Note: the PDK is modified. The flow below ran on ASAP7 with modified .lib files, in which the cells' delays, pin capacitances and power were randomly rescaled. The results are therefore not those of the original ASAP7. The other PDK files (.lef, .gds, wire RC) are unchanged.

**src/rtl/pad_shift_reader_pkg.sv**
```systemverilog
// Shared game-pad controller definitions: FSM states, button bit positions
// and the raw-frame to button-vector mapping.
package pad_shift_reader_pkg;

  typedef enum logic [2:0] {
    S_IDLE,
    S_LATCH,
    S_SETTLE,
    S_PULSE_HI,
    S_PULSE_LO,
    S_DONE
  } state_t;

  localparam int unsigned BTN_START  = 7;
  localparam int unsigned BTN_SELECT = 6;
  localparam int unsigned BTN_B      = 5;
  localparam int unsigned BTN_A      = 4;
  localparam int unsigned BTN_DOWN   = 3;
  localparam int unsigned BTN_UP     = 2;
  localparam int unsigned BTN_LEFT   = 1;
  localparam int unsigned BTN_RIGHT  = 0;

  // Raw frame arrives A,B,SELECT,START,UP,DOWN,LEFT,RIGHT and is active-low.
  function automatic logic [7:0] frame_to_buttons(input logic [7:0] frame);
    logic [7:0] b;
    b            = '0;
    b[BTN_A]      = ~frame[0];
    b[BTN_B]      = ~frame[1];
    b[BTN_SELECT] = ~frame[2];
    b[BTN_START]  = ~frame[3];
    b[BTN_UP]     = ~frame[4];
    b[BTN_DOWN]   = ~frame[5];
    b[BTN_LEFT]   = ~frame[6];
    b[BTN_RIGHT]  = ~frame[7];
    return b;
  endfunction

endpackage

```
**src/rtl/pad_shift_reader_if.sv**
```systemverilog
// Pad-side and host-side signals of the pad shift reader.
interface pad_shift_reader_if;
  logic       I_DATA;
  logic       O_LATCH;
  logic       O_PULSE;
  logic [7:0] O_BUTTONS;
  logic       O_VALID;
  logic       O_BUSY;

  modport slave  (input  I_DATA,
                  output O_LATCH, O_PULSE, O_BUTTONS, O_VALID, O_BUSY);
  modport master (output I_DATA,
                  input  O_LATCH, O_PULSE, O_BUTTONS, O_VALID, O_BUSY);
endinterface

```
**src/rtl/pad_sync.sv**
```systemverilog
// Two-flop synchronizer for the asynchronous pad data line; resets to the
// idle (released) level.
module pad_sync (
  input  logic i_clk,
  input  logic i_rst,
  input  logic i_d,
  output logic o_q
);
  logic r_meta;
  logic r_sync;

  always_ff @(posedge i_clk) begin
    if (i_rst) begin
      r_meta <= 1'b1;
      r_sync <= 1'b1;
    end else begin
      r_meta <= i_d;
      r_sync <= r_meta;
    end
  end

  assign o_q = r_sync;
endmodule

```
**src/rtl/pad_shift_reader.sv**
```systemverilog
// Polls a serial game pad: latch, shift out 8 bits, publish active-high buttons.
// Optional PAD_DEBOUNCE_EN: publish only when two consecutive frames agree.
module pad_shift_reader
  import pad_shift_reader_pkg::*;
#(
  parameter int unsigned HALF_PERIOD   = 200,
  parameter int unsigned POLL_INTERVAL = 550000
) (
  input  logic                I_CLK,
  input  logic                I_RESET,
  pad_shift_reader_if.slave   bus
);
  localparam int unsigned PHASE_W = (HALF_PERIOD   > 1) ? $clog2(HALF_PERIOD)   : 1;
  localparam int unsigned POLL_W  = (POLL_INTERVAL > 1) ? $clog2(POLL_INTERVAL) : 1;
  localparam logic [PHASE_W-1:0] PHASE_LAST = PHASE_W'(HALF_PERIOD - 1);
  localparam logic [POLL_W-1:0]  POLL_LAST  = POLL_W'(POLL_INTERVAL - 1);

  state_t               r_state, w_next;
  logic [PHASE_W-1:0]   r_phase, w_phase_nxt;
  logic [POLL_W-1:0]    r_poll, w_poll_nxt;
  logic [2:0]           r_bit_idx;
  logic [7:0]           r_frame;
  logic                 r_latch, r_pulse, r_busy, r_valid;
  logic [7:0]           r_buttons;
  logic                 w_capture;
  logic                 w_sync;
`ifdef PAD_DEBOUNCE_EN
  logic [7:0]           r_prev_frame;
`endif

  pad_sync u_sync (
    .i_clk (I_CLK),
    .i_rst (I_RESET),
    .i_d   (bus.I_DATA),
    .o_q   (w_sync)
  );

  always_comb begin
    w_next      = r_state;
    w_phase_nxt = '0;
    w_poll_nxt  = '0;
    w_capture   = 1'b0;
    case (r_state)
      S_IDLE:
        if (r_poll == POLL_LAST) w_next = S_LATCH;
        else                     w_poll_nxt = r_poll + POLL_W'(1);
      S_LATCH:
        if (r_phase == PHASE_LAST) w_next = S_SETTLE;
        else                       w_phase_nxt = r_phase + PHASE_W'(1);
      S_SETTLE:
        if (r_phase == PHASE_LAST) begin
          w_capture = 1'b1;
          w_next    = S_PULSE_HI;
        end else w_phase_nxt = r_phase + PHASE_W'(1);
      S_PULSE_HI:
        if (r_phase == PHASE_LAST) w_next = S_PULSE_LO;
        else                       w_phase_nxt = r_phase + PHASE_W'(1);
      S_PULSE_LO:
        if (r_phase == PHASE_LAST) begin
          w_capture = 1'b1;
          w_next    = (r_bit_idx == 3'd7) ? S_DONE : S_PULSE_HI;
        end else w_phase_nxt = r_phase + PHASE_W'(1);
      S_DONE:  w_next = S_IDLE;
      default: w_next = S_IDLE;
    endcase
  end

  // Strobes are registered from the next state so they line up with the state.
  always_ff @(posedge I_CLK) begin
    if (I_RESET) begin
      r_state   <= S_IDLE;
      r_phase   <= '0;
      r_poll    <= '0;
      r_bit_idx <= '0;
      r_frame   <= '0;
      r_latch   <= 1'b0;
      r_pulse   <= 1'b0;
      r_busy    <= 1'b0;
      r_valid   <= 1'b0;
      r_buttons <= '0;
`ifdef PAD_DEBOUNCE_EN
      r_prev_frame <= '1;
`endif
    end else begin
      r_state <= w_next;
      r_phase <= w_phase_nxt;
      r_poll  <= w_poll_nxt;
      r_latch <= (w_next == S_LATCH);
      r_pulse <= (w_next == S_PULSE_HI);
      r_busy  <= (w_next != S_IDLE);
      r_valid <= 1'b0;
      if (w_capture) begin
        r_frame[r_bit_idx] <= w_sync;
        r_bit_idx          <= r_bit_idx + 3'd1;
      end
      if (r_state == S_DONE) begin
`ifdef PAD_DEBOUNCE_EN
        r_prev_frame <= r_frame;
        if (r_frame == r_prev_frame) begin
          r_buttons <= frame_to_buttons(r_frame);
          r_valid   <= 1'b1;
        end
`else
        r_buttons <= frame_to_buttons(r_frame);
        r_valid   <= 1'b1;
`endif
      end
    end
  end

  assign bus.O_LATCH   = r_latch;
  assign bus.O_PULSE   = r_pulse;
  assign bus.O_BUSY    = r_busy;
  assign bus.O_VALID   = r_valid;
  assign bus.O_BUTTONS = r_buttons;
endmodule

```
**src/flat_wrapper.sv**
```systemverilog
// flat-port wrapper written by rule: the top's interface ports become plain ports
module pad_shift_reader_flat import pad_shift_reader_pkg::*;
#(
  parameter int unsigned HALF_PERIOD   = 200,
  parameter int unsigned POLL_INTERVAL = 550000
)
  (I_CLK, I_RESET, bus_I_DATA, bus_O_LATCH, bus_O_PULSE, bus_O_BUTTONS, bus_O_VALID, bus_O_BUSY);
  pad_shift_reader_if bus_i ();
  input  logic I_CLK;
  input  logic I_RESET;
  input wire logic [$bits(bus_i.I_DATA)-1:0] bus_I_DATA;
  output wire logic [$bits(bus_i.O_LATCH)-1:0] bus_O_LATCH;
  output wire logic [$bits(bus_i.O_PULSE)-1:0] bus_O_PULSE;
  output wire logic [$bits(bus_i.O_BUTTONS)-1:0] bus_O_BUTTONS;
  output wire logic [$bits(bus_i.O_VALID)-1:0] bus_O_VALID;
  output wire logic [$bits(bus_i.O_BUSY)-1:0] bus_O_BUSY;
  assign bus_i.I_DATA = bus_I_DATA;
  assign bus_O_LATCH = bus_i.O_LATCH;
  assign bus_O_PULSE = bus_i.O_PULSE;
  assign bus_O_BUTTONS = bus_i.O_BUTTONS;
  assign bus_O_VALID = bus_i.O_VALID;
  assign bus_O_BUSY = bus_i.O_BUSY;
  pad_shift_reader #(.HALF_PERIOD(HALF_PERIOD), .POLL_INTERVAL(POLL_INTERVAL)) u_core (.I_CLK(I_CLK), .I_RESET(I_RESET), .bus(bus_i));
endmodule
```
**config.mk**
```make
export PLATFORM = asap7
export DESIGN_NAME = pad_shift_reader_flat
export DESIGN_NICKNAME = d
export VERILOG_FILES = /design/src/rtl/pad_shift_reader_pkg.sv /design/src/rtl/pad_shift_reader_if.sv /design/src/rtl/pad_sync.sv /design/src/rtl/pad_shift_reader.sv /design/src/flat_wrapper.sv
export SDC_FILE = /design/constraint.sdc
export NUM_CORES = 1
export LEC_CHECK = 0
export ABC_AREA = 1
export BUFFER_PORTS_ARGS = -buffer_cell BUFx4_ASAP7_75t_R
export CAP_MARGIN = 0
export CORE_MARGIN = 1.2
export CORE_UTILIZATION = 61
export CORNER = WC
export DETAILED_ROUTE_END_ITERATION = 7
export HOLD_SLACK_MARGIN = 12.0
export PLACE_DENSITY = 0.81
export SYNTH_ARGS = -nofsm -noshare
export SYNTH_HDL_FRONTEND = slang
export SYNTH_HIERARCHICAL = 1
export SYNTH_MINIMUM_KEEP_SIZE = 0
export SYNTH_SLANG_ARGS = --single-unit
export WC_NLDM_LIB_FILES = /design/modified/asap7sc7p5t_AO_RVT_SS_nldm_211120.lib /design/modified/asap7sc7p5t_INVBUF_RVT_SS_nldm_220122.lib /design/modified/asap7sc7p5t_OA_RVT_SS_nldm_211120.lib /design/modified/asap7sc7p5t_SIMPLE_RVT_SS_nldm_211120.lib /design/modified/asap7sc7p5t_SEQ_RVT_SS_nldm_220123.lib
```
**constraint.sdc**
```tcl
# times in ps, capacitances in fF
create_clock -name I_CLK -period 380 [get_ports I_CLK]
set_clock_uncertainty 15 [all_clocks]
set_input_delay 38 -clock I_CLK [delete_from_list [all_inputs] [get_ports I_CLK]]
set_output_delay 38 -clock I_CLK [all_outputs]
set_load 2 [all_outputs]
```
**asap7_excerpts/config.mk**
```make
# From asap7/config.mk (excerpt)
# The design's config.mk overrides what is set with ?=.
export DONT_USE_CELLS          = *x1p*_ASAP7* *xp*_ASAP7*
export DONT_USE_CELLS          += SDF* ICG*
export MIN_ROUTING_LAYER       ?= M2
export MIN_CLK_ROUTING_LAYER   ?= M4
export MAX_ROUTING_LAYER       ?= M7
```
**asap7_excerpts/tech.lef**
```lef
# From asap7/lef/asap7_tech_1x_201209.lef (excerpt)
LAYER M1
  TYPE ROUTING ;
  DIRECTION VERTICAL ;
  PITCH 0.036 ;
  WIDTH 0.018 ;
END M1
LAYER M2
  TYPE ROUTING ;
  DIRECTION HORIZONTAL ;
  WIDTH 0.018 ;
  PITCH 0.045 0.036 ;
END M2
LAYER M3
  TYPE ROUTING ;
  DIRECTION VERTICAL ;
  PITCH 0.036 ;
  WIDTH 0.018 ;
END M3
LAYER M4
  TYPE ROUTING ;
  DIRECTION HORIZONTAL ;
  PITCH 0.048 ;
  WIDTH 0.024 ;
END M4
LAYER M5
  TYPE ROUTING ;
  DIRECTION VERTICAL ;
  PITCH 0.048 ;
  WIDTH 0.024 ;
END M5
LAYER M6
  TYPE ROUTING ;
  DIRECTION HORIZONTAL ;
  PITCH 0.064 ;
  WIDTH 0.032 ;
END M6
LAYER M7
  TYPE ROUTING ;
  DIRECTION VERTICAL ;
  PITCH 0.064 ;
  WIDTH 0.032 ;
  TYPE ROUTING ;
  DIRECTION VERTICAL ;
END M7
# From asap7/lef/asap7sc7p5t_28_R_1x_220121a.lef (excerpt)
SITE asap7sc7p5t
  CLASS CORE ;
  SIZE 0.054 BY 0.270 ;
END asap7sc7p5t
```
**asap7_excerpts/setRC.tcl**
```tcl
# From asap7/setRC.tcl (excerpt)
# Resistance in kohm and capacitance in fF, per um of wire. Final timing uses extracted values instead.
set_layer_rc -layer M2 -resistance 4.62311E-02 -capacitance 1.84542E-01
set_layer_rc -layer M3 -resistance 3.63251E-02 -capacitance 1.53955E-01
set_layer_rc -layer M4 -resistance 2.03083E-02 -capacitance 1.89434E-01
set_layer_rc -layer M5 -resistance 1.93005E-02 -capacitance 1.71593E-01
set_layer_rc -layer M6 -resistance 1.18619E-02 -capacitance 1.76146E-01
set_layer_rc -layer M7 -resistance 1.25311E-02 -capacitance 1.47030E-01
set_wire_rc -signal -resistance 3.23151E-02 -capacitance 1.73323E-01
set_wire_rc -clock -resistance 5.13971E-02 -capacitance 1.44549E-01
```
**asap7_excerpts/modified/cells.lib**
```liberty
/* modified .lib (not the original values) */
/* Excerpt of the modified library that the flow read. It holds, for a selection of cell families,
   the type with the most instances after synthesis (run 1). Some cells of the worst setup path
   after synthesis (run 1) are included. Some of that path's arcs have their delay table, with only
   the index points near the path's slews and loads. Of an arc's conditions, only those that set its
   delay on the path are kept. The other tables are samples, cut to their first index points. All
   files have the units and conditions of the first. Everything else is left out. */
/* /design/modified/asap7sc7p5t_AO_RVT_SS_nldm_211120.lib (modified) */
library (asap7sc7p5t_AO_RVT_SS_nldm_211120) {
  delay_model : table_lookup;
  capacitive_load_unit (1,ff);
  leakage_power_unit : "1pW";
  time_unit : "1ps";
  voltage_unit : "1V";
  input_threshold_pct_fall : 50;
  input_threshold_pct_rise : 50;
  nom_voltage : 0.63;
  output_threshold_pct_fall : 50;
  output_threshold_pct_rise : 50;
  slew_lower_threshold_pct_fall : 10;
  slew_lower_threshold_pct_rise : 10;
  slew_upper_threshold_pct_fall : 90;
  slew_upper_threshold_pct_rise : 90;
  lu_table_template (delay_template_7x7_x1) {
    variable_1 : input_net_transition;
    variable_2 : total_output_net_capacitance;
  }
  cell (AO21x1_ASAP7_75t_R) {
    area : 0.08748;
    leakage_power () {
      value : 1037.12;
    }
    pin (Y) {
      direction : output;
      function : "(A1 * A2) + (B)";
      timing () {
        related_pin : "A1";
        timing_sense : positive_unate;
        timing_type : combinational;
        cell_rise (delay_template_7x7_x1) {
          index_1 ("5, 10");
          index_2 ("0.72, 1.44, 2.88");
          values ( \
            "19.8696, 24.0977, 31.8876", \
            "20.8864, 25.117, 32.9058" \
          );
        }
      }
    }
    pin (A1) {
      direction : input;
      capacitance : 0.658568;
    }
    pin (A2) {
      direction : input;
      capacitance : 0.676163;
    }
    pin (B) {
      direction : input;
      capacitance : 0.6773;
    }
  }
}
/* /design/modified/asap7sc7p5t_INVBUF_RVT_SS_nldm_220122.lib (modified) */
library (asap7sc7p5t_INVBUF_RVT_SS_nldm_211120) {
  lu_table_template (delay_template_7x7_x1) {
    variable_1 : input_net_transition;
    variable_2 : total_output_net_capacitance;
  }
  power_lut_template (power_template_7x7_x1) {
    variable_1 : input_transition_time;
    variable_2 : total_output_net_capacitance;
  }
  cell (BUFx12f_ASAP7_75t_R) {
    area : 0.26244;
    pin (Y) {
      direction : output;
      function : "A";
      timing () {
        related_pin : "A";
        timing_sense : positive_unate;
        timing_type : combinational;
        cell_rise (delay_template_7x7_x1) {
          index_1 ("10, 20, 40, 80");
          index_2 ("5.76, 11.52, 23.04");
          values ( \
            "23.0491, 27.0272, 34.0331", \
            "26.723, 30.6752, 37.7051", \
            "33.2795, 37.2683, 44.254", \
            "42.5341, 46.6417, 53.8314" \
          );
        }
      }
    }
    pin (A) {
      direction : input;
      capacitance : 3.06786;
    }
  }
  cell (BUFx2_ASAP7_75t_R) {
    area : 0.0729;
    leakage_power () {
      value : 1395.57;
    }
    pin (Y) {
      direction : output;
      function : "A";
    }
    pin (A) {
      direction : input;
      capacitance : 0.714165;
    }
  }
  cell (INVx1_ASAP7_75t_R) {
    area : 0.04374;
    leakage_power () {
      value : 565.726;
    }
    pin (Y) {
      direction : output;
      function : "!A";
      internal_power () {
        related_pin : "A";
        rise_power (power_template_7x7_x1) {
          index_1 ("5, 10, 20");
          index_2 ("0.72, 1.44, 2.88");
          values ( \
            "0.0872493, 0.0885962, 0.0895537", \
            "0.0847552, 0.086675, 0.0878037", \
            "0.0818974, 0.0832247, 0.0846391" \
          );
        }
      }
    }
    pin (A) {
      direction : input;
      capacitance : 0.549828;
    }
  }
  cell (INVx4_ASAP7_75t_R) {
    area : 0.08748;
    pin (Y) {
      direction : output;
      function : "!A";
      timing () {
        related_pin : "A";
        timing_sense : negative_unate;
        timing_type : combinational;
        cell_fall (delay_template_7x7_x1) {
          index_1 ("40, 80, 160");
          index_2 ("2.88, 5.76");
          values ( \
            "14.6016, 19.5385", \
            "19.6937, 26.564", \
            "26.4857, 36.0302" \
          );
        }
      }
    }
    pin (A) {
      direction : input;
      capacitance : 2.06239;
    }
  }
}
/* /design/modified/asap7sc7p5t_OA_RVT_SS_nldm_211120.lib (modified) */
library (asap7sc7p5t_OA_RVT_SS_nldm_211120) {
  lu_table_template (delay_template_7x7_x1) {
    variable_1 : input_net_transition;
    variable_2 : total_output_net_capacitance;
  }
  cell (OA21x2_ASAP7_75t_R) {
    area : 0.10206;
    pin (Y) {
      direction : output;
      function : "(A1 * B) + (A2 * B)";
      timing () {
        related_pin : "B";
        timing_sense : positive_unate;
        timing_type : combinational;
        when : "(A1 * !A2)";
        cell_rise (delay_template_7x7_x1) {
          index_1 ("10, 20, 40, 80");
          index_2 ("1.44, 2.88, 5.76, 11.52");
          values ( \
            "18.6592, 21.9553, 27.7299, 38.5437", \
            "20.0857, 23.3881, 29.1644, 39.9763", \
            "22.9069, 26.2074, 31.9827, 42.7856", \
            "27.6117, 31.0085, 36.8902, 47.7312" \
          );
        }
      }
    }
    pin (A1) {
      direction : input;
      capacitance : 0.502745;
    }
    pin (A2) {
      direction : input;
      capacitance : 0.532066;
    }
    pin (B) {
      direction : input;
      capacitance : 0.520976;
    }
  }
  cell (OAI21x1_ASAP7_75t_R) {
    area : 0.11664;
    leakage_power () {
      value : 1527.37;
    }
    pin (Y) {
      direction : output;
      function : "(!A1 * !A2) + (!B)";
    }
    pin (A1) {
      direction : input;
      capacitance : 1.00768;
    }
    pin (A2) {
      direction : input;
      capacitance : 0.85688;
    }
    pin (B) {
      direction : input;
      capacitance : 1.14421;
    }
  }
}
/* /design/modified/asap7sc7p5t_SIMPLE_RVT_SS_nldm_211120.lib (modified) */
library (asap7sc7p5t_SIMPLE_RVT_SS_nldm_211120) {
  lu_table_template (delay_template_7x7_x1) {
    variable_1 : input_net_transition;
    variable_2 : total_output_net_capacitance;
  }
  power_lut_template (power_template_7x7_x1) {
    variable_1 : input_transition_time;
    variable_2 : total_output_net_capacitance;
  }
  cell (AND3x1_ASAP7_75t_R) {
    area : 0.08748;
    leakage_power () {
      value : 1206.24;
    }
    pin (Y) {
      direction : output;
      function : "(A * B * C)";
      timing () {
        related_pin : "A";
        timing_sense : positive_unate;
        timing_type : combinational;
        cell_rise (delay_template_7x7_x1) {
          index_1 ("5, 10");
          index_2 ("0.72, 1.44, 2.88");
          values ( \
            "25.8904, 30.6002, 38.7711", \
            "26.8677, 31.5498, 39.744" \
          );
        }
      }
    }
    pin (A) {
      direction : input;
      capacitance : 0.619995;
    }
    pin (B) {
      direction : input;
      capacitance : 0.57758;
    }
    pin (C) {
      direction : input;
      capacitance : 0.576688;
    }
  }
  cell (NAND2x1_ASAP7_75t_R) {
    area : 0.08748;
    leakage_power () {
      value : 479.353;
    }
    pin (Y) {
      direction : output;
      function : "(!A) + (!B)";
      internal_power () {
        related_pin : "B";
        rise_power (power_template_7x7_x1) {
          index_1 ("5, 10");
          index_2 ("0.72, 1.44, 2.88");
          values ( \
            "0.165672, 0.170854, 0.174624", \
            "0.158868, 0.165357, 0.169851" \
          );
        }
      }
    }
    pin (A) {
      direction : input;
      capacitance : 0.91565;
    }
    pin (B) {
      direction : input;
      capacitance : 0.9152;
    }
  }
  cell (NAND3x1_ASAP7_75t_R) {
    area : 0.16038;
    pin (Y) {
      direction : output;
      function : "(!A) + (!B) + (!C)";
      timing () {
        related_pin : "A";
        timing_sense : negative_unate;
        timing_type : combinational;
        cell_fall (delay_template_7x7_x1) {
          index_1 ("10, 20, 40");
          index_2 ("1.44, 2.88, 5.76");
          values ( \
            "9.10892, 12.9573, 20.627", \
            "10.9732, 14.8426, 22.5527", \
            "14.0291, 18.7967, 26.675" \
          );
        }
      }
    }
    pin (A) {
      direction : input;
      capacitance : 1.19325;
    }
    pin (B) {
      direction : input;
      capacitance : 1.1594;
    }
    pin (C) {
      direction : input;
      capacitance : 1.10809;
    }
  }
  cell (NOR2x1_ASAP7_75t_R) {
    area : 0.08748;
    leakage_power () {
      value : 1163.18;
    }
    pin (Y) {
      direction : output;
      function : "(!A * !B)";
      timing () {
        related_pin : "B";
        timing_sense : negative_unate;
        timing_type : combinational;
        cell_rise (delay_template_7x7_x1) {
          index_1 ("10, 20, 40");
          index_2 ("0.72, 1.44");
          values ( \
            "13.7655, 18.6274", \
            "16.8441, 21.672", \
            "20.9031, 27.3991" \
          );
        }
      }
    }
    pin (A) {
      direction : input;
      capacitance : 1.15645;
    }
    pin (B) {
      direction : input;
      capacitance : 1.17545;
    }
  }
  cell (OR3x1_ASAP7_75t_R) {
    area : 0.08748;
    leakage_power () {
      value : 733.061;
    }
    pin (Y) {
      direction : output;
      function : "(A) + (B) + (C)";
      timing () {
        related_pin : "C";
        timing_sense : positive_unate;
        timing_type : combinational;
        cell_fall (delay_template_7x7_x1) {
          index_1 ("20, 40, 80");
          index_2 ("1.44, 2.88");
          values ( \
            "39.8943, 46.8462", \
            "42.7164, 49.6446", \
            "47.4256, 54.5223" \
          );
        }
      }
    }
    pin (A) {
      direction : input;
      capacitance : 0.708441;
    }
    pin (B) {
      direction : input;
      capacitance : 0.659065;
    }
    pin (C) {
      direction : input;
      capacitance : 0.659737;
    }
  }
  cell (XOR2x2_ASAP7_75t_R) {
    area : 0.16038;
    leakage_power () {
      value : 2139.49;
    }
    pin (Y) {
      direction : output;
      function : "(A * !B) + (!A * B)";
      timing () {
        related_pin : "A";
        timing_sense : positive_unate;
        timing_type : combinational;
        when : "!B";
        cell_rise (delay_template_7x7_x1) {
          index_1 ("5, 10");
          index_2 ("1.44, 2.88, 5.76");
          values ( \
            "29.1569, 34.5461, 43.8317", \
            "30.4426, 35.8203, 45.0993" \
          );
        }
      }
    }
    pin (A) {
      direction : input;
      capacitance : 1.19463;
    }
    pin (B) {
      direction : input;
      capacitance : 1.27063;
    }
  }
}
/* /design/modified/asap7sc7p5t_SEQ_RVT_SS_nldm_220123.lib (modified) */
library (asap7sc7p5t_SEQ_RVT_SS_nldm_220123) {
  lu_table_template (delay_template_7x7) {
    variable_1 : input_net_transition;
    variable_2 : total_output_net_capacitance;
  }
  power_lut_template (passive_power_template_7x1) {
    variable_1 : input_transition_time;
  }
  cell (DFFHQNx1_ASAP7_75t_R) {
    area : 0.2916;
    leakage_power () {
      value : 2801.93;
    }
    pin (QN) {
      direction : output;
      function : "IQN";
      timing () {
        related_pin : "CLK";
        timing_sense : non_unate;
        timing_type : rising_edge;
        cell_rise (delay_template_7x7) {
          index_1 ("5, 10");
          index_2 ("1.44, 2.88, 5.76");
          values ( \
            "68.1159, 79.2517, 98.0406", \
            "69.7195, 80.8605, 99.6462" \
          );
        }
      }
    }
    pin (CLK) {
      direction : input;
      capacitance : 0.473436;
      internal_power () {
        when : "(!D * !QN)";
        fall_power (passive_power_template_7x1) {
          index_1 ("5, 10");
          values ( \
            "0.52351, 0.521071" \
          );
        }
      }
    }
    pin (D) {
      direction : input;
      capacitance : 0.55621;
    }
    ff (IQN,IQNN) {
      clocked_on : "CLK";
      next_state : "!D";
    }
  }
}
```
# results with the modified .lib
Cells and area after synthesis (run 1), for the excerpt's cell types
cells by type
  cell type         count  area (um^2)
  INVx1             94     4.112
  NAND2x1           78     6.823
  DFFHQNx1          56     16.330
  OAI21x1           32     3.732
  NAND3x1           23     3.689
  NOR2x1            15     1.312
  AO21x1            14     1.225
  OR3x1             11     0.962
  AND3x1            7      0.612
  XOR2x2            5      0.802
  OA21x2            5      0.510
  BUFx2             3      0.219
  BUFx12f           2      0.525
  INVx4             2      0.175
  other types (11)  51     4.636
  all cells         398    45.665

Cell delays on the worst setup path before layout (run 1)
No wires, ideal clock.

launch
  kind = reg-to-reg
  clock arrival at the launching flip-flop = 0.0 ps

arcs
  cell type  timing arc  transitions   input transition (ps)  fanout  load capacitance (fF)  cell delay (ps)  arrival at the output (ps)
  DFFHQNx1   CLK to QN   rise to rise  0.0                    6       5.63                   95.6             95.6
  INVx4      A to Y      rise to fall  84.9                   5       4.26                   23.5             119.0
  OR3x1      C to Y      fall to fall  25.3                   2       2.17                   44.2             163.2
  NOR2x1     B to Y      fall to rise  25.5                   2       1.44                   23.2             186.4
  OA21x2     B to Y      rise to rise  30.8                   1       3.07                   25.3             211.7
  BUFx12f    A to Y      rise to rise  17.3                   9       11.56                  29.7             241.4
  BUFx12f    A to Y      rise to rise  21.3                   10      10.81                  30.6             272.0
  NAND3x1    A to Y      rise to fall  20.5                   1       1.56                   11.4             283.4
  INVx3      A to Y      fall to rise  15.7                   1       0.56                   7.8              291.2

end of the path
  arrival time = 291.2 ps
  data required time = 341.3 ps
  slack = 50.1 ps

# results with the modified .lib
==> impl_metrics.prom, run 1 <==
# TYPE chip_impl_metric gauge
chip_impl_info{name="result_of_the_run",value="finished, final reports clean"} 1
chip_impl_metric{name="fin_worst_hold_slack",unit="ps"} 34.9
chip_impl_metric{name="tns",unit="ps"} 0
chip_impl_info{name="synth.top_cells.by_count",value="INVx1, NAND2x1, DFFHQNx1"} 1
chip_impl_metric{name="ys_async_sr_fraction",unit=""} 0
chip_impl_metric{name="longest_individual_stage_delay_on_the_worst_path",unit="ps"} 96
chip_impl_metric{name="total_power",unit="W"} 0.000253
chip_impl_metric{name="detailedRoute.firstPassIterationCount",unit=""} 4
chip_impl_metric{name="reg2reg_depth",unit=""} 7
chip_impl_metric{name="areaGrowthSynthToFinish",unit="%"} 9.16
chip_impl_metric{name="boundaryPins",unit=""} 15
chip_impl_info{name="synth_flop_cell",value="DFFHQNx1"} 1
chip_impl_metric{name="timing.final.crit_period",unit="ps"} 356
chip_impl_metric{name="maxSlewViolCount",unit=""} 0
chip_impl_metric{name="drt-vias-per-instance",unit=""} 5.48
chip_impl_metric{name="grt.total_usage",unit=""} 0.0653
chip_impl_metric{name="coreArea",unit="um^2"} 71.9
chip_impl_metric{name="remaining_drc_errors",unit=""} 0
chip_impl_metric{name="leakage",unit="nW"} 479
chip_impl_metric{name="starting_density",unit=""} 0.635
chip_impl_metric{name="portion_of_synthesized_cell_area_occupied_by_the_leading_cell_type",unit=""} 0.358
chip_impl_metric{name="setup_viol",unit=""} 0
chip_impl_info{name="grt_setup_unrepaired",value="no"} 1
chip_impl_info{name="min-delay-start",value="I_RESET"} 1
chip_impl_metric{name="via_count",unit=""} 2667
chip_impl_metric{name="postSynthRegisterBits",unit=""} 56
chip_impl_info{name="synth_largest_area_cell",value="DFFHQNx1"} 1
chip_impl_metric{name="finalCritPeriodShare",unit=""} 0.936
chip_impl_metric{name="cts_buffers",unit=""} 5
chip_impl_metric{name="worstPathBufferInverterCount",unit=""} 3
chip_impl_metric{name="grt_pass1_wl",unit="um"} 1080
chip_impl_info{name="worstSetupEndpointType",value="register"} 1
chip_impl_metric{name="grt_overflow_total",unit=""} 0
chip_impl_metric{name="diodes",unit=""} 0
chip_impl_metric{name="slew_headroom",unit=""} 0.399
chip_impl_metric{name="clk-insertion-delay-late",unit="ps"} 102
chip_impl_metric{name="max_slew.worst_pin.slew",unit="ps"} 192
chip_impl_info{name="critical_path.startpoint_type",value="register"} 1
chip_impl_metric{name="worstPathRequired",unit="ps"} 446
chip_impl_metric{name="grt_pass1_vias",unit=""} 2617
chip_impl_info{name="crit-reg2reg-capture",value="u_core/r_poll[14]"} 1
chip_impl_info{name="worst_path_max_delay_cell",value="DFFHQNx1"} 1
chip_impl_metric{name="htreeDepth",unit=""} 2
chip_impl_metric{name="largest_net_degree_at_the_start_of_global_routing",unit=""} 19
chip_impl_metric{name="dpl-instance-area",unit="um^2"} 48.3
chip_impl_metric{name="post-dp-hpwl",unit="um"} 468
chip_impl_metric{name="finish.instance_area",unit="um^2"} 49.8
chip_impl_metric{name="wl_per_cell",unit="um"} 1.23
chip_impl_info{name="path_cells",value="INVx1, NAND2x2, NOR2x2, INVx2, OA21x2, INVx1, AOI21x1"} 1
chip_impl_metric{name="power_density",unit="nW/um^2"} 5070
chip_impl_metric{name="worst_ep_arrival_time",unit="ps"} 421
chip_impl_metric{name="die_area",unit="um^2"} 122
chip_impl_metric{name="synth_area",unit="um^2"} 45.7
chip_impl_metric{name="ir_worst_vdd",unit="mV"} 2.47
chip_impl_metric{name="routed_wl",unit="um"} 598
chip_impl_info{name="clock_tree_from_tritoncts",value="done"} 1
chip_impl_metric{name="count_of_cells_along_the_worst_hold_path",unit=""} 5
chip_impl_metric{name="syn_inst",unit=""} 398
chip_impl_metric{name="final_layout_size_suffix_gt1_frac",unit=""} 0.214
chip_impl_metric{name="port-buffer-count",unit=""} 14
chip_impl_info{name="yosys.cell_count.top_type",value="INVx1"} 1
chip_impl_info{name="synth.area.top_cells",value="DFFHQNx1, NAND2x1, INVx1"} 1
chip_impl_metric{name="die_w",unit="um"} 11.1
chip_impl_info{name="timing.rr.start",value="u_core/r_poll[1]"} 1
chip_impl_metric{name="avgSynthCellArea",unit="um^2"} 0.115
chip_impl_metric{name="number_of_nets_in_the_synthesized_netlist",unit=""} 401
chip_impl_metric{name="seq_area_frac_synth",unit=""} 0.358
chip_impl_metric{name="detailedRoute.firstIterationViolations",unit=""} 53
chip_impl_info{name="critical-path-top-delay-family",value="flip-flops"} 1
chip_impl_metric{name="report.final.hold_viol_count",unit=""} 0
chip_impl_metric{name="maxCapViolations",unit=""} 0
chip_impl_metric{name="placementRows",unit=""} 31
chip_impl_metric{name="clock_sinks",unit=""} 56
chip_impl_metric{name="nNetsFinal",unit=""} 427
chip_impl_metric{name="synth_warnings",unit=""} 34
chip_impl_metric{name="clock_path_buffers",unit=""} 2
chip_impl_metric{name="final_antenna_net_count",unit=""} 0
chip_impl_info{name="hp-class",value="in2reg"} 1
chip_impl_metric{name="floorplan.die.height",unit="um"} 11.1
chip_impl_metric{name="fmax",unit="MHz"} 2810
chip_impl_info{name="critical_path_class",value="reg2reg"} 1
chip_impl_metric{name="rrSetupSlack",unit="ps"} 24
chip_impl_info{name="critical_path.most_common_cell",value="INVx1"} 1
chip_impl_metric{name="gpl.final_weighted_congestion",unit=""} 0.555
chip_impl_metric{name="cts.reportedPaths.clkPinSlew",unit="ps"} 89
chip_impl_metric{name="synth_cell_types",unit=""} 25
chip_impl_info{name="clock_tree.root_cell",value="BUFx2"} 1
chip_impl_info{name="hold_endpoint",value="u_core/r_state[2]"} 1
chip_impl_metric{name="crit_path_max_fanout",unit=""} 18
sequential cells by signal (all words and copies together) (netlist names):
name,cells
u_core/r_poll,20
u_core/bus.O_BUTTONS,8
u_core/r_frame,8
u_core/r_phase,8
u_core/r_bit_idx,3
u_core/r_state,3
u_core/bus.O_BUSY,1
u_core/bus.O_LATCH,1
u_core/bus.O_PULSE,1
u_core/bus.O_VALID,1
u_core/u_sync/o_q,1
u_core/u_sync/r_meta,1
worst min-delay path, stage by stage:
cell	delay (ps)
BUFx2	20
BUFx2	24
BUFx4	32
BUFx2	44
NOR2x1	26
worst max-delay path by stage:
stage / from / end / slack [ps] / depth (start not counted)
global placement: u_core/r_poll[13] / u_core/r_poll[14] / 39 / 7
detailed placement: u_core/r_poll[13] / u_core/r_poll[14] / 32 / 7
global route: u_core/r_poll[1] / u_core/r_poll[19] / 9 / 7
finish: u_core/r_poll[1] / u_core/r_poll[14] / 24 / 7
CTS: u_core/r_poll[1] / u_core/r_poll[14] / 25 / 7
floorplan: u_core/r_state[0] / u_core/r_poll[5] / 50 / 8
cell usage in the layout (no fill, tap or decap), types with 4 or more instances in the layout:
cell,instances
BUFx2,16
OAI21x1,32
OA21x2,5
AND3x1,7
DFFHQNx1,56
NAND2x2,5
AND2x2,4
OR3x1,11
INVx1,94
NAND2x1,78
INVx3,13
NAND3x1,23
XOR2x2,5
INVx2,16
BUFx4,14
AO21x1,14
NOR2x1,15
layout make-up:
class / count / area, um^2
clock inverter: 1 / 0.0875
tap: 62 / 1.81
fill: 386 / 22.0
sequential: 56 / 16.3
clock buffer: 7 / 0.889
timing repair buffer: 26 / 2.32
inverter: 125 / 6.17
multi-input combinational: 210 / 22.2
repair_timing:
action                    4_1_cts  5_1_grt
hold endpoints to repair       28        0
hold buffers                    8        0
gates resized for setup         0        0
setup buffers                   0        0
metal layers:
layer  vias up  GRT usage  wire [um]
M2        1363      0.150        255
M4          22     0.0186         36
M6           0          0          0
M5           0     0.0173         10
M3          71      0.132        296
M1        1211          -          -
M7           -          0          0
power by group:
group          leakage [nW]  switching (W)  internal [W]
Combinational           339     0.00000661    0.00000358
Sequential              127    0.000000692      0.000160
Clock                  13.0      0.0000499     0.0000319
Total                   479      0.0000572      0.000195
cells by family after synthesis:
logic type / count (synthesis) / synth area share
flip-flops: 56 / 0.358
buffers and inverters: 132 / 0.155
XOR/XNOR: 5 / 0.0176
AO/OA/AOI/OAI: 54 / 0.127
AND/OR/NAND/NOR: 151 / 0.342
metrics by stage:
stage	util	instances	setup WS, ps
after global placement	0.672	471	38.7
after global routing	0.694	487	8.73
after floorplan	-	398	50.1
final	0.694	487	24.2
after CTS	0.694	487	24.5
after detailed placement	0.672	471	32.2
Note: power is estimated with default switching activity, not from simulation.
==> inputs of run 2 (changes only) <==
- CORE_ASPECT_RATIO: not set -> 1.5
# results with the modified .lib
==> run 2 against run 1 <==
  * Register-to-register slack got worse by 7 ps
  * Combinational power about the same
  * Die area increased by 0.69%
  * Routed wire length decreased by 2.8%
  * Via count decreased by 0.26%
  * Clock-buffer cell count decreased by 2
  * Worst setup slack got worse by 7.0 ps
  * Non-clock buffer count unchanged
  * Critical path type unchanged
  * Critical endpoint unchanged
==> impl_metrics.prom, run 2 (synthesis results as in run 1) <==
# TYPE chip_impl_metric gauge
chip_impl_metric{name="grt_overflow_total",unit=""} 0
chip_impl_metric{name="remaining_drc_errors",unit=""} 0
chip_impl_metric{name="areaGrowthSynthToFinish",unit="%"} 9.42
chip_impl_info{name="grt_setup_unrepaired",value="no"} 1
chip_impl_metric{name="total_power",unit="W"} 0.000231
chip_impl_metric{name="crit_path_max_fanout",unit=""} 18
chip_impl_info{name="hp-class",value="in2reg"} 1
chip_impl_metric{name="post-dp-hpwl",unit="um"} 475
chip_impl_metric{name="coreArea",unit="um^2"} 72.0
chip_impl_metric{name="drt-vias-per-instance",unit=""} 5.31
chip_impl_metric{name="final_antenna_net_count",unit=""} 0
chip_impl_metric{name="die_area",unit="um^2"} 123
chip_impl_metric{name="die_w",unit="um"} 9.46
chip_impl_metric{name="diodes",unit=""} 0
chip_impl_metric{name="max_slew.worst_pin.slew",unit="ps"} 182
chip_impl_metric{name="htreeDepth",unit=""} 2
chip_impl_metric{name="port-buffer-count",unit=""} 14
chip_impl_metric{name="route.m3.wl",unit="um"} 341
chip_impl_info{name="layout.cells.most_common",value="INVx1"} 1
chip_impl_metric{name="grt_pass1_wl",unit="um"} 1060
chip_impl_metric{name="utilization",unit=""} 0.694
chip_impl_metric{name="fill_cells",unit=""} 388
chip_impl_metric{name="clock_sinks",unit=""} 56
chip_impl_metric{name="cts_setup_buffers",unit=""} 0
chip_impl_info{name="critical_path.startpoint_type",value="register"} 1
chip_impl_metric{name="ir_worst_vdd",unit="mV"} 1.78
chip_impl_metric{name="floorplan.die.height",unit="um"} 13.0
chip_impl_metric{name="boundaryPins",unit=""} 15
chip_impl_metric{name="final_layout_size_suffix_gt1_frac",unit=""} 0.214
chip_impl_metric{name="maxCapViolations",unit=""} 0
chip_impl_metric{name="cts_buffers",unit=""} 5
chip_impl_info{name="result_of_the_run",value="finished, final reports clean"} 1
chip_impl_metric{name="starting_density",unit=""} 0.634
chip_impl_info{name="final_cell_mix",value="INVx1, NAND2x1, DFFHQNx1"} 1
chip_impl_metric{name="largest_net_degree_at_the_start_of_global_routing",unit=""} 19
chip_impl_info{name="register_bank_with_the_most_flops",value="u_core/r_poll"} 1
chip_impl_info{name="worstSetupEndpointType",value="register"} 1
chip_impl_metric{name="leakage",unit="nW"} 474
chip_impl_metric{name="grt_pass1_vias",unit=""} 2697
chip_impl_metric{name="report.final.hold_viol_count",unit=""} 0
chip_impl_metric{name="detailedRoute.firstPassIterationCount",unit=""} 3
chip_impl_metric{name="routed_wl",unit="um"} 581
chip_impl_metric{name="m4WireLength",unit="um"} 19
chip_impl_metric{name="clock_path_buffers",unit=""} 2
chip_impl_metric{name="nNetsFinal",unit=""} 427
chip_impl_metric{name="wl_per_cell",unit="um"} 1.16
chip_impl_metric{name="wl_m2",unit="um"} 208
chip_impl_metric{name="timing.final.crit_period",unit="ps"} 363
chip_impl_info{name="clock_tree_from_tritoncts",value="done"} 1
chip_impl_metric{name="cts.reportedPaths.clkPinSlew",unit="ps"} 82
chip_impl_metric{name="via_count",unit=""} 2660
chip_impl_metric{name="largest_register_ff_count",unit=""} 20
chip_impl_metric{name="slew_headroom",unit=""} 0.431
chip_impl_info{name="clock_tree.root_cell",value="BUFx2"} 1
chip_impl_info{name="critical_path_class",value="reg2reg"} 1
chip_impl_metric{name="grt.total_usage",unit=""} 0.0645
chip_impl_metric{name="power_density",unit="nW/um^2"} 4620
chip_impl_metric{name="tns",unit="ps"} 0
chip_impl_metric{name="maxSlewViolCount",unit=""} 0
chip_impl_metric{name="post_cts_resized",unit=""} 0
chip_impl_metric{name="fmax",unit="MHz"} 2760
chip_impl_metric{name="worst_ep_arrival_time",unit="ps"} 425
chip_impl_metric{name="gpl.final_weighted_congestion",unit=""} 0.520
chip_impl_metric{name="worstPathRequired",unit="ps"} 443
chip_impl_metric{name="detailedRoute.firstIterationViolations",unit=""} 24
chip_impl_metric{name="setup_viol",unit=""} 0
chip_impl_metric{name="clk-insertion-delay-late",unit="ps"} 98
chip_impl_metric{name="finalCritPeriodShare",unit=""} 0.955
chip_impl_metric{name="placementRows",unit=""} 38
-- run 2: cell count changes in the layout (fill, tap and decap cells not counted), sizes merged --
cell  delta
BUF      -2
INV      +2
-- run 2: timing repair --
item | 4_1_cts | 5_1_grt
endpoints found under the setup margin | 0 | 0
hold buffers | 8 | 0
hold endpoints to repair | 21 | 0
-- run 2: stage by stage --
step / area, um^2 / instances / setup slack (ps) / hold WS, ps
floorplan: 45.7 / 398 / 50.1 / 19.7
finish: 50.0 / 501 / 17.2 / 36.7
detailed placement: 48.8 / 485 / 33.7 / 40.7
global route: 50.0 / 501 / 3.96 / 33.7
global placement: 48.8 / 485 / 39.3 / 40.5
CTS: 50.0 / 501 / 17.0 / 34.2
-- run 2: area by class of cell --
cell class                      instances  area, um^2  area share
Clock inverter                          3       0.262     0.00525
Multi-Input combinational cell        210        22.2       0.445
Inverter                              125        6.17       0.123
Timing Repair Buffer                   26        2.38      0.0476
Clock buffer                            5       0.365     0.00730
Sequential cell                        56        16.3       0.327
Tap cell                               76        2.22      0.0444
-- run 2: final timing paths --
check,from,endpoint,slack (ps),cells after the start
worst max-delay path,u_core/r_poll[0],u_core/r_poll[14],17,7
worst max register to register,u_core/r_poll[0],u_core/r_poll[14],17,7
worst min-delay path,I_RESET,u_core/bus.O_VALID,37,5
worst min register to register,u_core/u_sync/r_meta,u_core/u_sync/o_q,39,1
-- run 2: routing by layer --
metal | track usage | part of all wire | vias up
M7 | 0 | 0 | -
M6 | 0 | 0 | 0
M5 | 0.0182 | 0.021 | 0
M4 | 0.0151 | 0.033 | 14
M3 | 0.157 | 0.59 | 48
M2 | 0.118 | 0.36 | 1388
M1 | - | - | 1210
-- run 2: where the power goes --
part	switching, W	total (W)	leakage, nW	internal [W]
sequential	0.000000717	0.000160	127	0.000160
clock	0.0000464	0.0000601	6.88	0.0000136
combinational	0.00000658	0.0000105	340	0.00000361
-- run 2: critical path: stages, from the launching register on --
cell and delay (ps):
DFFHQNx1 108, INVx2 20, NAND2x2 21, NOR2x2 34
INVx2 21, OA21x2 58, INVx1 41, AOI21x1 20
==> inputs of run 3 (changes only) <==
- CORE_UTILIZATION: 61 -> 29
- PLACE_DENSITY: 0.81 -> not set
# results with the modified .lib
==> run 3 against run 2 <==
  * Power increased by 7.7%
  * Final area rose by 2.7%
  * Non-clock buffer count fell by 1
  * Global-route usage shrank 2.9 points
  * Die area increased by 83%
==> impl_metrics.prom, run 3 (synthesis results as in run 1) <==
# TYPE chip_impl_metric gauge
chip_impl_metric{name="routed_wl",unit="um"} 618
chip_impl_info{name="hp-class",value="in2reg"} 1
chip_impl_metric{name="post_cts_resized",unit=""} 0
chip_impl_info{name="critical_path_class",value="reg2reg"} 1
chip_impl_metric{name="count_of_cells_along_the_worst_hold_path",unit=""} 5
chip_impl_metric{name="detailedRoute.firstPassIterationCount",unit=""} 3
chip_impl_info{name="layout.cells.most_common",value="INVx1"} 1
chip_impl_metric{name="largest_register_ff_count",unit=""} 20
chip_impl_metric{name="placementRows",unit=""} 56
chip_impl_metric{name="wl_per_cell",unit="um"} 1.15
chip_impl_metric{name="ir_worst_vdd",unit="mV"} 1.33
chip_impl_metric{name="slew_headroom",unit=""} 0.415
chip_impl_info{name="final_cell_mix",value="INVx1, NAND2x1, DFFHQNx1"} 1
chip_impl_info{name="clock_tree_from_tritoncts",value="done"} 1
chip_impl_metric{name="boundaryPins",unit=""} 15
chip_impl_metric{name="cts.reportedPaths.clkPinSlew",unit="ps"} 50
chip_impl_info{name="critical_path.startpoint_type",value="register"} 1
chip_impl_metric{name="drt-vias-per-instance",unit=""} 4.96
chip_impl_metric{name="htreeDepth",unit=""} 2
chip_impl_metric{name="diodes",unit=""} 0
chip_impl_metric{name="utilization",unit=""} 0.334
chip_impl_metric{name="via_count",unit=""} 2658
chip_impl_info{name="clock_tree.root_cell",value="BUFx4"} 1
chip_impl_metric{name="crit_path_max_fanout",unit=""} 6
chip_impl_metric{name="fmax",unit="MHz"} 2910
chip_impl_metric{name="coreArea",unit="um^2"} 153
chip_impl_metric{name="detailedRoute.firstIterationViolations",unit=""} 22
chip_impl_info{name="result_of_the_run",value="finished, final reports clean"} 1
chip_impl_metric{name="grt_pass1_wl",unit="um"} 1100
chip_impl_metric{name="maxSlewViolCount",unit=""} 0
chip_impl_metric{name="grt_overflow_total",unit=""} 0
chip_impl_metric{name="largest_net_degree_at_the_start_of_global_routing",unit=""} 19
chip_impl_metric{name="grt_pass1_vias",unit=""} 2687
chip_impl_metric{name="power_density",unit="nW/um^2"} 4850
chip_impl_info{name="hold_endpoint",value="u_core/bus.O_BUSY"} 1
chip_impl_metric{name="setup_viol",unit=""} 0
chip_impl_metric{name="starting_density",unit=""} 0.297
chip_impl_info{name="crit-reg2reg-capture",value="u_core/r_frame[2]"} 1
chip_impl_metric{name="cts_hold_buf",unit=""} 7
chip_impl_metric{name="clock_path_buffers",unit=""} 2
chip_impl_metric{name="remaining_drc_errors",unit=""} 0
chip_impl_metric{name="reg2reg_depth",unit=""} 13
chip_impl_metric{name="rrSetupSlack",unit="ps"} 37
chip_impl_metric{name="floorplan.die.height",unit="um"} 17.8
chip_impl_metric{name="tns",unit="ps"} 0
chip_impl_metric{name="areaGrowthSynthToFinish",unit="%"} 12.3
chip_impl_metric{name="finish.cell_count_without_fillers",unit=""} 536
chip_impl_metric{name="fin_worst_hold_slack",unit="ps"} 24.6
chip_impl_metric{name="cts_buffers",unit=""} 5
chip_impl_info{name="grt_setup_unrepaired",value="no"} 1
chip_impl_metric{name="finalCritPeriodShare",unit=""} 0.903
chip_impl_metric{name="gpl.final_weighted_congestion",unit=""} 0.547
chip_impl_metric{name="port-buffer-count",unit=""} 14
chip_impl_metric{name="die_w",unit="um"} 12.6
chip_impl_metric{name="worst_ep_arrival_time",unit="ps"} 406
chip_impl_metric{name="leakage",unit="nW"} 477
chip_impl_metric{name="post-dp-hpwl",unit="um"} 496
chip_impl_metric{name="final_layout_size_suffix_gt1_frac",unit=""} 0.212
chip_impl_metric{name="report.final.hold_viol_count",unit=""} 0
chip_impl_info{name="timing.rr.start",value="u_core/r_phase[4]"} 1
chip_impl_metric{name="place_inst",unit=""} 521
chip_impl_metric{name="clk-insertion-delay-late",unit="ps"} 92
chip_impl_info{name="worstSetupEndpointType",value="register"} 1
chip_impl_metric{name="die_area",unit="um^2"} 225
chip_impl_metric{name="grt.total_usage",unit=""} 0.0356
chip_impl_info{name="min-delay-start",value="I_RESET"} 1
chip_impl_metric{name="timing.final.crit_period",unit="ps"} 343
chip_impl_metric{name="clock_sinks",unit=""} 56
chip_impl_metric{name="final_antenna_net_count",unit=""} 0
chip_impl_metric{name="maxCapViolations",unit=""} 0
chip_impl_metric{name="worstPathRequired",unit="ps"} 442
chip_impl_info{name="register_bank_with_the_most_flops",value="u_core/r_poll"} 1
chip_impl_metric{name="nNetsFinal",unit=""} 426
chip_impl_metric{name="cts_setup_buffers",unit=""} 0
chip_impl_metric{name="max_slew.worst_pin.slew",unit="ps"} 187
run 3: layer usage:
layer,track usage,wire length [um],vias up
M1,-,-,1208
M2,0.0669,237,1397
M3,0.0831,348,36
M4,0.00750,11,17
M5,0.0133,20,0
M6,0,0,0
M7,0,0,-
run 3: worst max-delay path by stage:
stage | slack, ps | end | startpoint
after floorplan | 50 | u_core/r_poll[5] | u_core/r_state[0]
final | 37 | u_core/r_frame[2] | u_core/r_phase[4]
after global routing | 19 | u_core/r_frame[2] | u_core/r_phase[6]
after CTS | 37 | u_core/r_frame[2] | u_core/r_phase[4]
after detailed placement | 43 | u_core/r_frame[1] | u_core/r_phase[6]
after global placement | 46 | u_core/r_frame[2] | u_core/r_phase[6]
run 3: area by class of cell:
cell class / count / area (um^2)
clock buffers: 6 / 0.773
clock inverters: 2 / 0.146
fillers: 787 / 102
inverters: 125 / 6.17
multi-input cells: 210 / 22.2
flip-flops and latches: 56 / 16.3
well taps: 112 / 3.27
repair buffers: 25 / 2.36
run 3: worst max-delay path, stage by stage, from the launching register on:
cell	delay (ps)
DFFHQNx1	99
NAND2x1	19
INVx1	14
NAND3x1	11
INVx1	26
NAND2x2	27
INVx3	20
NAND3x1	18
INVx2	20
NAND2x1	17
OAI21x1	9
INVx1	13
NAND2x1	9
INVx2	7
run 3: stage by stage:
| stage | cell area (um^2) | total power [W] | worst slack [ps] |
|---|---|---|---|
| finish | 51.3 | 0.000249 | 36.9 |
| global route | 51.3 | 0.000255 | 19.4 |
| CTS | 51.3 | 0.000251 | 36.5 |
| detailed placement | 49.9 | 0.000177 | 42.9 |
| global placement | 49.9 | 0.000177 | 45.8 |
| floorplan | 45.7 | 0.000176 | 50.1 |
run 3: power breakdown:
| part | switching (W) | total [W] | internal (W) |
|---|---|---|---|
| logic | 0.00000665 | 0.0000110 | 0.00000398 |
| registers | 0.000000721 | 0.000160 | 0.000159 |
| clock network | 0.0000483 | 0.0000780 | 0.0000297 |
